[config.mk]
export PLATFORM = asap7
export DESIGN_NAME = socket_writer
export DESIGN_NICKNAME = d
export VERILOG_FILES = /design/src/rtl/socket_pkg.sv /design/src/rtl/socket_hold_reg.sv /design/src/rtl/socket_writer.sv
export SDC_FILE = /design/constraint.sdc
export NUM_CORES = 1
export LEC_CHECK = 0
export BUFFER_PORTS_ARGS = -buffer_cell BUFx2_ASAP7_75t_R
export CORE_UTILIZATION = 50
export CORNER = BC
export CTS_CLUSTER_DIAMETER = 8
export DETAILED_ROUTE_END_ITERATION = 10
export PLACE_DENSITY_LB_ADDON = 0.05
export SYNTH_ARGS = -nofsm -noshare
export SYNTH_HDL_FRONTEND = slang
export SYNTH_SLANG_ARGS = --single-unit
[constraint.sdc]
# times in ps, capacitances in fF
create_clock -name i_clk -period 220 [get_ports i_clk]
set_input_delay 22 -clock i_clk [delete_from_list [all_inputs] [get_ports i_clk]]
set_output_delay 22 -clock i_clk [all_outputs]
set_load 5 [all_outputs]
[src/rtl/socket_pkg.sv]
// Shared types for the socket FIFO controllers on both sides of the same FIFO.
// Write side uses t_wr_state. Read side uses t_rd_state.
package socket_pkg;

  typedef enum logic [1:0] {
    st_idle  = 2'd0,
    st_run   = 2'd1,
    st_drain = 2'd2
  } t_wr_state;

  typedef enum logic [1:0] {
    st_rd_idle  = 2'd0,
    st_rd_fetch = 2'd1,
    st_rd_drain = 2'd2
  } t_rd_state;

endpackage

[src/rtl/socket_hold_reg.sv]
// One-entry register slice. It can load a new sample and hand out the old one
// in the same cycle, so it sustains one sample per cycle while the sink is ready.
module socket_hold_reg #(
  parameter int DATA_W = 8
) (
  input  logic              i_clk,
  input  logic              i_rst,
  input  logic              in_valid,
  output logic              in_ready,
  input  logic [DATA_W-1:0] in_data,
  output logic              out_valid,
  input  logic              out_ready,
  output logic [DATA_W-1:0] out_data
);

  logic              hold_valid;
  logic [DATA_W-1:0] hold_data;

  assign in_ready  = ~hold_valid | out_ready;
  assign out_valid = hold_valid;
  assign out_data  = hold_data;

  always_ff @(posedge i_clk or posedge i_rst) begin
    if (i_rst) begin
      hold_valid <= 1'b0;
      hold_data  <= '0;
    end else if (in_valid && in_ready) begin
      hold_valid <= 1'b1;
      hold_data  <= in_data;
    end else if (hold_valid && out_ready) begin
      hold_valid <= 1'b0;
    end
  end

endmodule

[src/rtl/socket_writer.sv]
// Producer-side socket controller. It accepts FRAME_LEN samples per i_start
// and writes them into the socket FIFO through a one-entry hold register.
//
// state    | meaning
// st_idle  | waiting for i_start, nothing accepted
// st_run   | accepting samples until FRAME_LEN have been taken
// st_drain | last sample held, waiting for the FIFO to take it
module socket_writer
  import socket_pkg::*;
#(
  parameter int DATA_W    = 8,
  parameter int FRAME_LEN = 4,
  parameter int FCNT_W    = 16
) (
  input  logic              i_clk,
  input  logic              i_rst,
  input  logic              i_start,
  input  logic [DATA_W-1:0] i_data,
  input  logic              i_valid,
  output logic              o_ready,
  input  logic              i_full,
  output logic              o_wr_en,
  output logic [DATA_W-1:0] o_wr_data,
  output logic              o_busy,
  output logic              o_frame_done,
  output logic [FCNT_W-1:0] o_frame_cnt
);

  localparam int CNT_W = $clog2(FRAME_LEN + 1);
  localparam logic [CNT_W-1:0] LAST_IDX = CNT_W'(FRAME_LEN - 1);

  t_wr_state         state, state_nxt;
  logic [CNT_W-1:0]  sample_cnt, sample_cnt_nxt;
  logic [FCNT_W-1:0] frame_cnt_nxt;
  logic              in_run;
  logic              hold_in_ready;
  logic              hold_valid;
  logic              accept;

  assign in_run  = (state == st_run);
  assign o_ready = in_run & hold_in_ready;
  assign accept  = i_valid & o_ready;
  assign o_wr_en = hold_valid & ~i_full;
  assign o_busy  = (state == st_run) | (state == st_drain);

  socket_hold_reg #(
    .DATA_W(DATA_W)
  ) u_hold (
    .i_clk    (i_clk),
    .i_rst    (i_rst),
    .in_valid (i_valid & in_run),
    .in_ready (hold_in_ready),
    .in_data  (i_data),
    .out_valid(hold_valid),
    .out_ready(~i_full),
    .out_data (o_wr_data)
  );

  always_ff @(posedge i_clk or posedge i_rst) begin
    if (i_rst) begin
      state       <= st_idle;
      sample_cnt  <= '0;
      o_frame_cnt <= '0;
    end else begin
      state       <= state_nxt;
      sample_cnt  <= sample_cnt_nxt;
      o_frame_cnt <= frame_cnt_nxt;
    end
  end

  // Frame completion is combinational so the pulse lines up with the final write.
  always_comb begin
    state_nxt      = state;
    sample_cnt_nxt = sample_cnt;
    frame_cnt_nxt  = o_frame_cnt;
    o_frame_done   = 1'b0;
    case (state)
      st_idle: begin
        if (i_start) begin
          sample_cnt_nxt = '0;
          state_nxt      = st_run;
        end
      end
      st_run: begin
        if (accept) begin
          sample_cnt_nxt = sample_cnt + CNT_W'(1);
          if (sample_cnt == LAST_IDX) state_nxt = st_drain;
        end
      end
      st_drain: begin
        if (o_wr_en) begin
          o_frame_done  = 1'b1;
          frame_cnt_nxt = o_frame_cnt + FCNT_W'(1);
          state_nxt     = st_idle;
        end
      end
      default: state_nxt = st_idle;
    endcase
  end

endmodule

==> impl_metrics.csv, run 1 <==
group,metric,value,unit
critical_path,worstSetupStartpointType,"flip-flop",
timing,skew,3.49,ps
logic_synthesis,synth-adder-area-share,0,
drt,wl,392,um
timing,grt_setup_unrepaired,"no",
die,fp.dieH,8.58,um
drt,dr.first_iter.drc_count,14,
critical_path,worst_setup_path_end_kind,"primary output",
cts,cts_hold_buf,9,
cells_and_area,seq_area,11.4,um^2
cts,cts_tree,"built",
hold_path,holdPathEnd,"u_hold.out_valid",
cells_and_area,syn_to_final_growth,33.0,%
die,rows,24,
cts,clock-sinks,30,
critical_path,crit_required,198,ps
critical_path,rr_startpoint,"o_frame_cnt[2]",
cells_and_area,nFillCells,231,
global_route,grt_max_degree,31,
timing,worst_slew_pin_slew,66.2,ps
cts,cts_resized,0,
global_route,overflow,0,
logic_synthesis,synthesis.instances,139,
job,max_cap_viol_count,0,
logic_synthesis,synth-compound-area-share,0.147,
logic_synthesis,synth_cell_types,25,
timing,drv_slew,0,
power_and_ir_drop,combPwrFrac,0.459,
critical_path,slowest_delay,54,ps
timing,setup_slack,13.8,ps
critical_path,worst_r2r_endpoint,"o_frame_cnt[11]",
hold_path,hp-start,"i_full",
power_and_ir_drop,power.density,29300,nW/um^2
power_and_ir_drop,seqPwrFrac,0.354,
logic_synthesis,synth_area_per_cell,0.156,um^2
critical_path,r2r_slack,20,ps
drt,drt-pass1-iter-count,4,
placed_design,io_buffers,40,
timing,slew_headroom,0.793,
logic_synthesis,yosys.area_share.simple,0.126,
cts,clockBufferDepth,2,
drt,routedWlPerCell,1.43,um
power_and_ir_drop,p_int,520,uW
cells_and_area,drive_above_1_share,0.412,
die,die_area,73.7,um^2
logic_synthesis,ys_seq_area_frac,0.525,
power_and_ir_drop,p_clk_frac,0.186,
die,die_x,8.58,um
cells_and_area,diodes,0,
timing,clock.fmax,4.85,GHz
hold_path,hp-class,"primary input to flip-flop",
critical_path,cpMaxStageDelayCell,"DFFASRHQNx1",
critical_path,cp_data_arrival_time,184,ps
timing,setup_viol,0,
power_and_ir_drop,ir_worst_vdd,5.20,mV
cts,path_clk_slew,21,ps
critical_path,path_cells,"BUFx3 > OA211x2 > BUFx2",
global_route,grt_pass1_vias,1491,
logic_synthesis,yosysWarnings,1,
power_and_ir_drop,swShare,0.385,
drt,viasPerCell,5.52,
cells_and_area,final_cell_mix,"BUFx2 (55), DFFASRHQNx1 (30), TIEHIx1 (30)",
critical_path,reg2reg_depth,5,
logic_synthesis,netlist.area_leader.share,0.525,
cells_and_area,multi_input_comb_area,8.54,um^2
logic_synthesis,netlist_area,21.7,um^2
logic_synthesis,synth.top_cells.by_area,"DFFASRHQNx1 (52%), XNOR2x2 (5.9%), INVx1 (5.9%)",
logic_synthesis,synth_comb_area_leader,"compound AO/OA/AOI/OAI gates",
die,ios,41,
power_and_ir_drop,power.switching,325,uW
placed_design,dp_hpwl,297,um
power_and_ir_drop,p_leak,13.8,nW
die,core,42.3,um^2
die,initial_core_util,0.512,
cts,cts_setup_buffers,0,
logic_synthesis,ys_ff_latch,30,
logic_synthesis,synth_xor_area_frac,0.122,
critical_path,path_max_fanout,13,
global_route,grt_usage,0.0691,
cells_and_area,fin_nets,238,
timing,hold_violations,0,
critical_path,worst-setup-path-type,"flip-flop to primary output",
timing,tns,0,ps
hold_path,holdPathStages,3,
cts,cts-root-buf,"BUFx2",
drt,drc_errors,0,
global_route,grt_pass1_wl,661,um
placed_design,pre_cts_slack,26.7,ps
timing,period_share,0.937,
drt,ant_nets,0,
cts,cts_buffers,5,
timing,holdWs,4.14,ps
logic_synthesis,synth_top_cell_by_area,"DFFASRHQNx1",
drt,vias,1512,
critical_path,crit_buf_inv,2,
status,status,"finished clean",
cts,ctsHtreeMaxLevel,2,
timing,timing.final.crit_period,206,ps
placed_design,gp_congestion,0.515,
cells_and_area,final_common_cell,"BUFx2",
critical_path,crit_family,"flip-flops",
cts,insertion_delay,37,ps
[flip-flops by register name, indices dropped and copies added, names as in the netlist]
name,count
u_hold.out_data,8
o_frame_cnt,16
u_hold.out_valid,1
state,2
sample_cnt,3
[layer usage]
layer / track usage / wire length (um) / vias up
M7: 0 / 0 / -
M6: 0 / 0 / 0
M5: 0.0351 / 20 / 0
M4: 0.0296 / 34 / 27
M3: 0.135 / 196 / 91
M2: 0.140 / 141 / 810
M1: - / - / 584
[power by group through the flow]
stage | clock network (mW) | registers (mW) | logic, mW
final | 0.158 | 0.299 | 0.388
after global routing | 0.165 | 0.302 | 0.405
after CTS | 0.160 | 0.299 | 0.390
after detailed placement | 0 | 0.305 | 0.385
after global placement | 0 | 0.304 | 0.380
after floorplan | 0 | 0.302 | 0.304
[cell families (layout without fill, tap and decap cells)]
group	count (synthesis)	in the layout
simple gates	28	28
compound gates	30	30
other cells	1	30
flops	30	30
buf+inv	34	92
xor+xnor	16	16
[through the flow]
step                instances  power [mW]  cell area, um^2  utilization
floorplan                 168       0.607             22.9            -
global placement          257       0.684             27.3        0.646
detailed placement        257       0.691             27.3        0.646
CTS                       274       0.849             28.8        0.681
global route              274       0.872             28.8        0.681
finish                    274       0.845             28.8        0.681
[cell type report]
| class | count | area share |
|---|---|---|
| clock buffer | 8 | 0.0293 |
| tap | 48 | 0.0485 |
| inverter | 29 | 0.0440 |
| multi-input combinational | 74 | 0.296 |
| timing repair buffer | 55 | 0.142 |
| tie | 30 | 0.0455 |
| sequential | 30 | 0.394 |
[how the worst max path moves through the flow]
| stage | start | end | slack, ps | cells after the start |
|---|---|---|---|---|
| 2_1_floorplan | o_frame_cnt[1] | o_frame_cnt[11] | 23 | 5 |
| 5_1_grt | state[1] | o_ready | 8 | 3 |
| 3_5_place_dp | o_frame_cnt[2] | o_frame_cnt[11] | 27 | 5 |
| 3_3_place_gp | o_frame_cnt[2] | o_frame_cnt[11] | 29 | 5 |
| 6_report | state[1] | o_ready | 14 | 3 |
| 4_1_cts | state[1] | o_ready | 14 | 3 |
[synthesized netlist by cell type]
| cell | count |
|---|---|
| AND4x1 | 1 |
| OA21x2 | 8 |
| OR3x1 | 4 |
| OR4x1 | 7 |
| DFFASRHQNx1 | 30 |
| TIEHIx1 | 1 |
| BUFx3 | 1 |
| NAND2x1 | 1 |
| OR4x2 | 1 |
| OA211x2 | 3 |
| XNOR2x1 | 5 |
| BUFx2 | 3 |
| OAI22x1 | 2 |
| AND2x2 | 5 |
| BUFx6f | 1 |
| INVx1 | 29 |
| OR3x4 | 1 |
| XOR2x2 | 3 |
| NOR2x1 | 4 |
| OAI21x1 | 6 |
| AO221x1 | 1 |
| XNOR2x2 | 8 |
| AO21x1 | 10 |
| OR5x1 | 3 |
| OR2x2 | 1 |
[worst register-to-register path, stage by stage (launching register included)]
cell and delay (ps):
DFFASRHQNx1 49, OR4x1 28, OR5x1 36, BUFx3 22
OR5x1 40, XNOR2x1 10
No activity file was read; power rests on OpenSTA's default activity.
==> run 2: changes to the inputs <==
--- a/config.mk
+++ b/config.mk
@@ -6,11 +6,13 @@
 export NUM_CORES = 1
 export LEC_CHECK = 0
 export BUFFER_PORTS_ARGS = -buffer_cell BUFx2_ASAP7_75t_R
+export CORE_MARGIN = 1
 export CORE_UTILIZATION = 50
 export CORNER = BC
 export CTS_CLUSTER_DIAMETER = 8
 export DETAILED_ROUTE_END_ITERATION = 10
 export PLACE_DENSITY_LB_ADDON = 0.05
+export REMOVE_ABC_BUFFERS = 1
 export SYNTH_ARGS = -nofsm -noshare
 export SYNTH_HDL_FRONTEND = slang
 export SYNTH_SLANG_ARGS = --single-unit
==> run 2 against run 1 <==
  * Final cell count grew 0.36%
  * Sequential power is essentially flat
  * Global-route usage grew 0.38 points
  * Hold slack lost 0.65 ps
  * Setup slack gained 4.2 ps
  * Routed wire length grew 4.3%
  * Critical path type is now flip-flop to flip-flop
==> impl_metrics.csv, run 2 (same netlist as run 1, synthesis figures left out) <==
group,metric,value,unit
critical_path,crit_required,243,ps
cts,cts_hold_buf,10,
power_and_ir_drop,p_leak,13.9,nW
drt,routedLengthm2,144,um
drt,wl,409,um
timing,drv_slew,0,
drt,viasPerCell,5.65,
cells_and_area,stdcell_area,29.0,um^2
global_route,grt_max_degree,19,
die,ios,41,
cts,ctsHtreeMaxLevel,2,
cts,cts-root-buf,"BUFx2",
die,die_area,73.7,um^2
cells_and_area,syn_to_final_growth,33.6,%
timing,setup_viol,0,
drt,drt-pass1-iter-count,2,
timing,worst_slew_pin_slew,80.2,ps
critical_path,worstSetupStartpointType,"flip-flop",
cts,clockBufferDepth,2,
cells_and_area,final_common_cell,"BUFx2",
global_route,grt_pass1_wl,695,um
cts,cts_buffers,5,
cts,insertion_delay,37,ps
cells_and_area,final_cell_mix,"BUFx2 (55), DFFASRHQNx1 (30), TIEHIx1 (30)",
global_route,grt_usage,0.0729,
critical_path,cp_data_arrival_time,225,ps
critical_path,worst_setup_path_end_kind,"flip-flop",
timing,clock.fmax,4.95,GHz
timing,tns,0,ps
critical_path,path_max_fanout,10,
die,rows,24,
die,die_x,8.58,um
cells_and_area,largest_reg_flops,16,
drt,dr.first_iter.drc_count,36,
timing,setup_slack,18.0,ps
critical_path,reg2reg_depth,5,
timing,period_share,0.918,
die,initial_core_util,0.512,
placed_design,pre_cts_slack,22.0,ps
cells_and_area,drive_above_1_share,0.414,
drt,routed-wl-m4,32,um
cells_and_area,nFillCells,255,
cts,cts_resized,0,
cells_and_area,fin_nets,239,
status,status,"finished clean",
drt,routed.top_layer,"M5",
die,core,42.3,um^2
timing,hold_violations,0,
global_route,grt_pass1_vias,1582,
power_and_ir_drop,power.density,29500,nW/um^2
placed_design,gp_congestion,0.526,
cells_and_area,largest_register,"o_frame_cnt",
drt,drc_errors,0,
placed_design,place_area,27.3,um^2
drt,vias,1555,
cells_and_area,diodes,0,
power_and_ir_drop,power.total,856,uW
hold_path,holdPathStages,3,
drt,m3_length,212,um
die,fp.dieH,8.58,um
timing,slew_headroom,0.749,
timing,timing.final.crit_period,202,ps
cts,clock-sinks,30,
job,max_cap_viol_count,0,
cts,path_clk_slew,21,ps
timing,grt_setup_unrepaired,"no",
critical_path,worst-setup-path-type,"flip-flop to flip-flop",
cts,cts_tree,"built",
timing,skew,3.06,ps
drt,ant_nets,0,
placed_design,io_buffers,40,
power_and_ir_drop,ir_worst_vdd,5.23,mV
hold_path,hp-class,"primary input to flip-flop",
placed_design,dp_hpwl,308,um
timing,holdWs,3.49,ps
global_route,overflow,0,
cts,cts_setup_buffers,0,
drt,routedWlPerCell,1.49,um
## run 2: cell count changes in the layout (fill, tap and decap cells not counted)
cell    previous run  this run
BUFx12             1         2
INVx3              0         1
BUFx8              1         0
## run 2: layout make-up
type	instances	area [um^2]	area share
Tap cell	48	1.40	0.0483
Clock inverter	1	0.0729	0.00252
Inverter	29	1.27	0.0438
Sequential cell	30	11.4	0.393
Timing Repair Buffer	56	4.17	0.144
Tie cell	30	1.31	0.0453
Clock buffer	7	0.831	0.0287
Multi-Input combinational cell	74	8.54	0.295
## run 2: worst paths after layout
path / start / endpoint / slack (ps)
hold / removal: i_full / u_hold.out_valid / 3
hold reg to reg: o_frame_cnt[15] / o_frame_cnt[15] / 42
min in group asynchronous: i_rst / o_frame_cnt[1] / 12
setup reg to reg: o_frame_cnt[2] / o_frame_cnt[11] / 18
setup / recovery: o_frame_cnt[2] / o_frame_cnt[11] / 18
max in group asynchronous: i_rst / o_frame_cnt[13] / 149
## run 2: critical path, stage by stage (launching register included)
cell and delay, ps:
DFFASRHQNx1 48, OR4x1 28, OR5x1 39, BUFx3 23, OR5x1 38, XNOR2x1 10
## run 2: report_power, final
group          internal [mW]  total, mW  switching (mW)
combinational          0.171      0.390           0.219
sequential             0.262      0.298          0.0364
clock                 0.0940      0.168          0.0735
total                  0.527      0.856           0.329
## run 2: layer usage
layer	track usage	vias to the layer above
M1	-	586
M2	0.145	857
M3	0.146	83
M4	0.0357	29
M5	0.0299	0
M6	0	0
M7	0	-
## run 2: through the flow
step | cells | util
floorplan | 163 | -
global placement | 257 | 0.646
detailed placement | 257 | 0.646
CTS | 275 | 0.684
global route | 275 | 0.684
finish | 275 | 0.684
==> run 3: changes to the inputs <==
--- a/config.mk
+++ b/config.mk
@@ -10,8 +10,11 @@
 export CORE_UTILIZATION = 50
 export CORNER = BC
 export CTS_CLUSTER_DIAMETER = 8
+export CTS_CLUSTER_SIZE = 12
 export DETAILED_ROUTE_END_ITERATION = 10
+export GPL_TIMING_DRIVEN = 0
 export PLACE_DENSITY_LB_ADDON = 0.05
+export RECOVER_POWER = 100
 export REMOVE_ABC_BUFFERS = 1
 export SYNTH_ARGS = -nofsm -noshare
 export SYNTH_HDL_FRONTEND = slang
==> run 3 against run 2 <==
  * Total power decreased by 0.96%
  * Global-route usage decreased by 0.30 points
  * Non-clock buffer count decreased by 2
  * Count of clock-buffer cells in the layout unchanged
  * Maximum frequency decreased by 5.3%
  * Routed wire length decreased by 3.4%
  * Combinational power decreased by 3%
  * Die area unchanged
  * Via count decreased by 1.7%
  * First-iteration DRC count decreased by 11%
  * Critical path type is now flip-flop to primary output
  * Critical endpoint is now o_ready
  * Largest power group unchanged
==> impl_metrics.csv, run 3 (same netlist as run 1, synthesis figures left out) <==
group,metric,value,unit
cts,cts_buffers,5,
cells_and_area,largest_register,"o_frame_cnt",
critical_path,path_cells,"INVx1 > OA211x2 > BUFx2",
critical_path,worstSetupStartpointType,"flip-flop",
die,rows,24,
cells_and_area,diodes,0,
power_and_ir_drop,power.density,29500,nW/um^2
hold_path,holdPathEnd,"u_hold.out_data[0]",
hold_path,hp-start,"i_data[0]",
global_route,grt_max_degree,31,
timing,clock.fmax,4.69,GHz
critical_path,cp_data_arrival_time,191,ps
power_and_ir_drop,power.total,847,uW
cells_and_area,final_cell_mix,"BUFx2 (58), DFFASRHQNx1 (30), TIEHIx1 (30)",
die,initial_core_util,0.512,
cts,cts_tree,"built",
global_route,grt_usage,0.0699,
critical_path,cpMaxStageDelayCell,"DFFASRHQNx1",
critical_path,crit_family,"flip-flops",
cts,ctsHtreeMaxLevel,2,
die,core,42.3,um^2
die,die_x,8.58,um
critical_path,slowest_delay,58,ps
timing,skew,3.57,ps
placed_design,dp_hpwl,279,um
cts,path_clk_slew,23,ps
critical_path,reg2reg_depth,4,
die,die_area,73.7,um^2
timing,timing.final.crit_period,213,ps
cells_and_area,final_common_cell,"BUFx2",
power_and_ir_drop,ir_worst_vdd,5.53,mV
drt,drc_errors,0,
cells_and_area,nFillCells,241,
global_route,overflow,0,
critical_path,rr_startpoint,"o_frame_cnt[0]",
placed_design,pre_cts_slack,-0.401,ps
timing,setup_slack,6.77,ps
cts,cts-root-buf,"BUFx2",
critical_path,worst_r2r_endpoint,"o_frame_cnt[6]",
global_route,grt_pass1_vias,1519,
status,status,"finished clean",
cells_and_area,syn_to_final_growth,32.5,%
global_route,grt_pass1_wl,665,um
power_and_ir_drop,p_leak,13.5,nW
critical_path,crit_required,198,ps
drt,wl,395,um
timing,setup_viol,0,
timing,slew_headroom,0.417,
drt,drt-pass1-iter-count,3,
die,fp.dieH,8.58,um
timing,hold_violations,0,
drt,routedWlPerCell,1.45,um
placed_design,gp_congestion,0.492,
critical_path,worst_setup_path_end_kind,"primary output",
placed_design,io_buffers,40,
cells_and_area,drive_above_1_share,0.413,
drt,ant_nets,0,
timing,grt_setup_unrepaired,"no",
drt,viasPerCell,5.60,
cells_and_area,largest_reg_flops,16,
critical_path,worst-setup-path-type,"flip-flop to primary output",
critical_path,crit_buf_inv,2,
hold_path,hp-class,"primary input to flip-flop",
timing,drv_slew,0,
drt,dr.first_iter.drc_count,32,
cts,clock-sinks,30,
die,ios,41,
critical_path,r2r_slack,7,ps
job,max_cap_viol_count,0,
cts,clockBufferDepth,2,
cells_and_area,fin_nets,237,
critical_path,path_max_fanout,13,
timing,period_share,0.969,
timing,worst_slew_pin_slew,186,ps
drt,vias,1528,
hold_path,holdPathStages,3,
cts,insertion_delay,38,ps
[run 3: cell types whose count changed in the layout (fill, tap and decap cells not counted), sizes merged]
| cell | delta |
|---|---|
| BUF | -2 |
[run 3: area by class of cell]
| type | instances | area, um^2 | share of cell area |
|---|---|---|---|
| clock buffers | 7 | 0.773 | 0.0269 |
| clock inverters | 1 | 0.0875 | 0.00305 |
| inverters | 29 | 1.27 | 0.0442 |
| multi-input cells | 74 | 8.56 | 0.298 |
| flip-flops and latches | 30 | 11.4 | 0.396 |
| well taps | 48 | 1.40 | 0.0487 |
| tie cells | 30 | 1.31 | 0.0457 |
| repair buffers | 54 | 3.95 | 0.138 |
[run 3: how the worst max path moves through the flow]
stage / startpoint / to / slack [ps] / depth (start not counted)
2_1_floorplan: o_frame_cnt[1] / o_frame_cnt[6] / 11 / 4
3_3_place_gp: o_frame_cnt[1] / o_frame_cnt[6] / 0.7 / 4
3_5_place_dp: o_frame_cnt[1] / o_frame_cnt[6] / -0.4 / 4
4_1_cts: state[0] / o_ready / 0.3 / 3
5_1_grt: state[0] / o_ready / 1 / 3
6_report: state[0] / o_ready / 7 / 3
[run 3: repair_timing]
action | 4_1_cts | 5_1_grt
hold buffers | 9 | 1
pin swaps | 0 | 1
resized for setup | 1 | 0
endpoints found under the hold margin | 9 | 1
endpoints found under the setup margin | 1 | 2
setup buffers | 0 | 4
[run 3: per-layer routing]
metal,vias to the layer above,GRT usage,wire [um]
M7,-,0,0
M4,28,0.0357,36
M5,0,0.0379,25
M3,89,0.131,188
M6,0,0,0
M2,826,0.141,144
M1,585,-,-
[run 3: power breakdown]
| part | switching (mW) | internal (mW) |
|---|---|---|
| combinational | 0.210 | 0.170 |
| clock | 0.0756 | 0.0842 |
| sequential | 0.0451 | 0.262 |
| total | 0.331 | 0.517 |
[run 3: tightest hold or removal path, delay by kind of cell]
family	cells	cell delay, ps
buffers and inverters	2	22
AOI/OAI and AO/OA	1	15
[run 3: through the flow]
| step | hold slack [ps] | cells | utilization | cell area, um^2 | setup TNS, ps |
|---|---|---|---|---|---|
| 6_report | 8.03 | 273 | 0.678 | 28.7 | 0 |
| 5_1_grt | 5.32 | 273 | 0.678 | 28.7 | 0 |
| 4_1_cts | 0.459 | 268 | 0.669 | 28.3 | 0 |
| 3_5_place_dp | 38.5 | 251 | 0.633 | 26.8 | -0.401 |
| 3_3_place_gp | 38.4 | 251 | 0.633 | 26.8 | 0 |
| 2_1_floorplan | 25.1 | 163 | - | 22.5 | 0 |
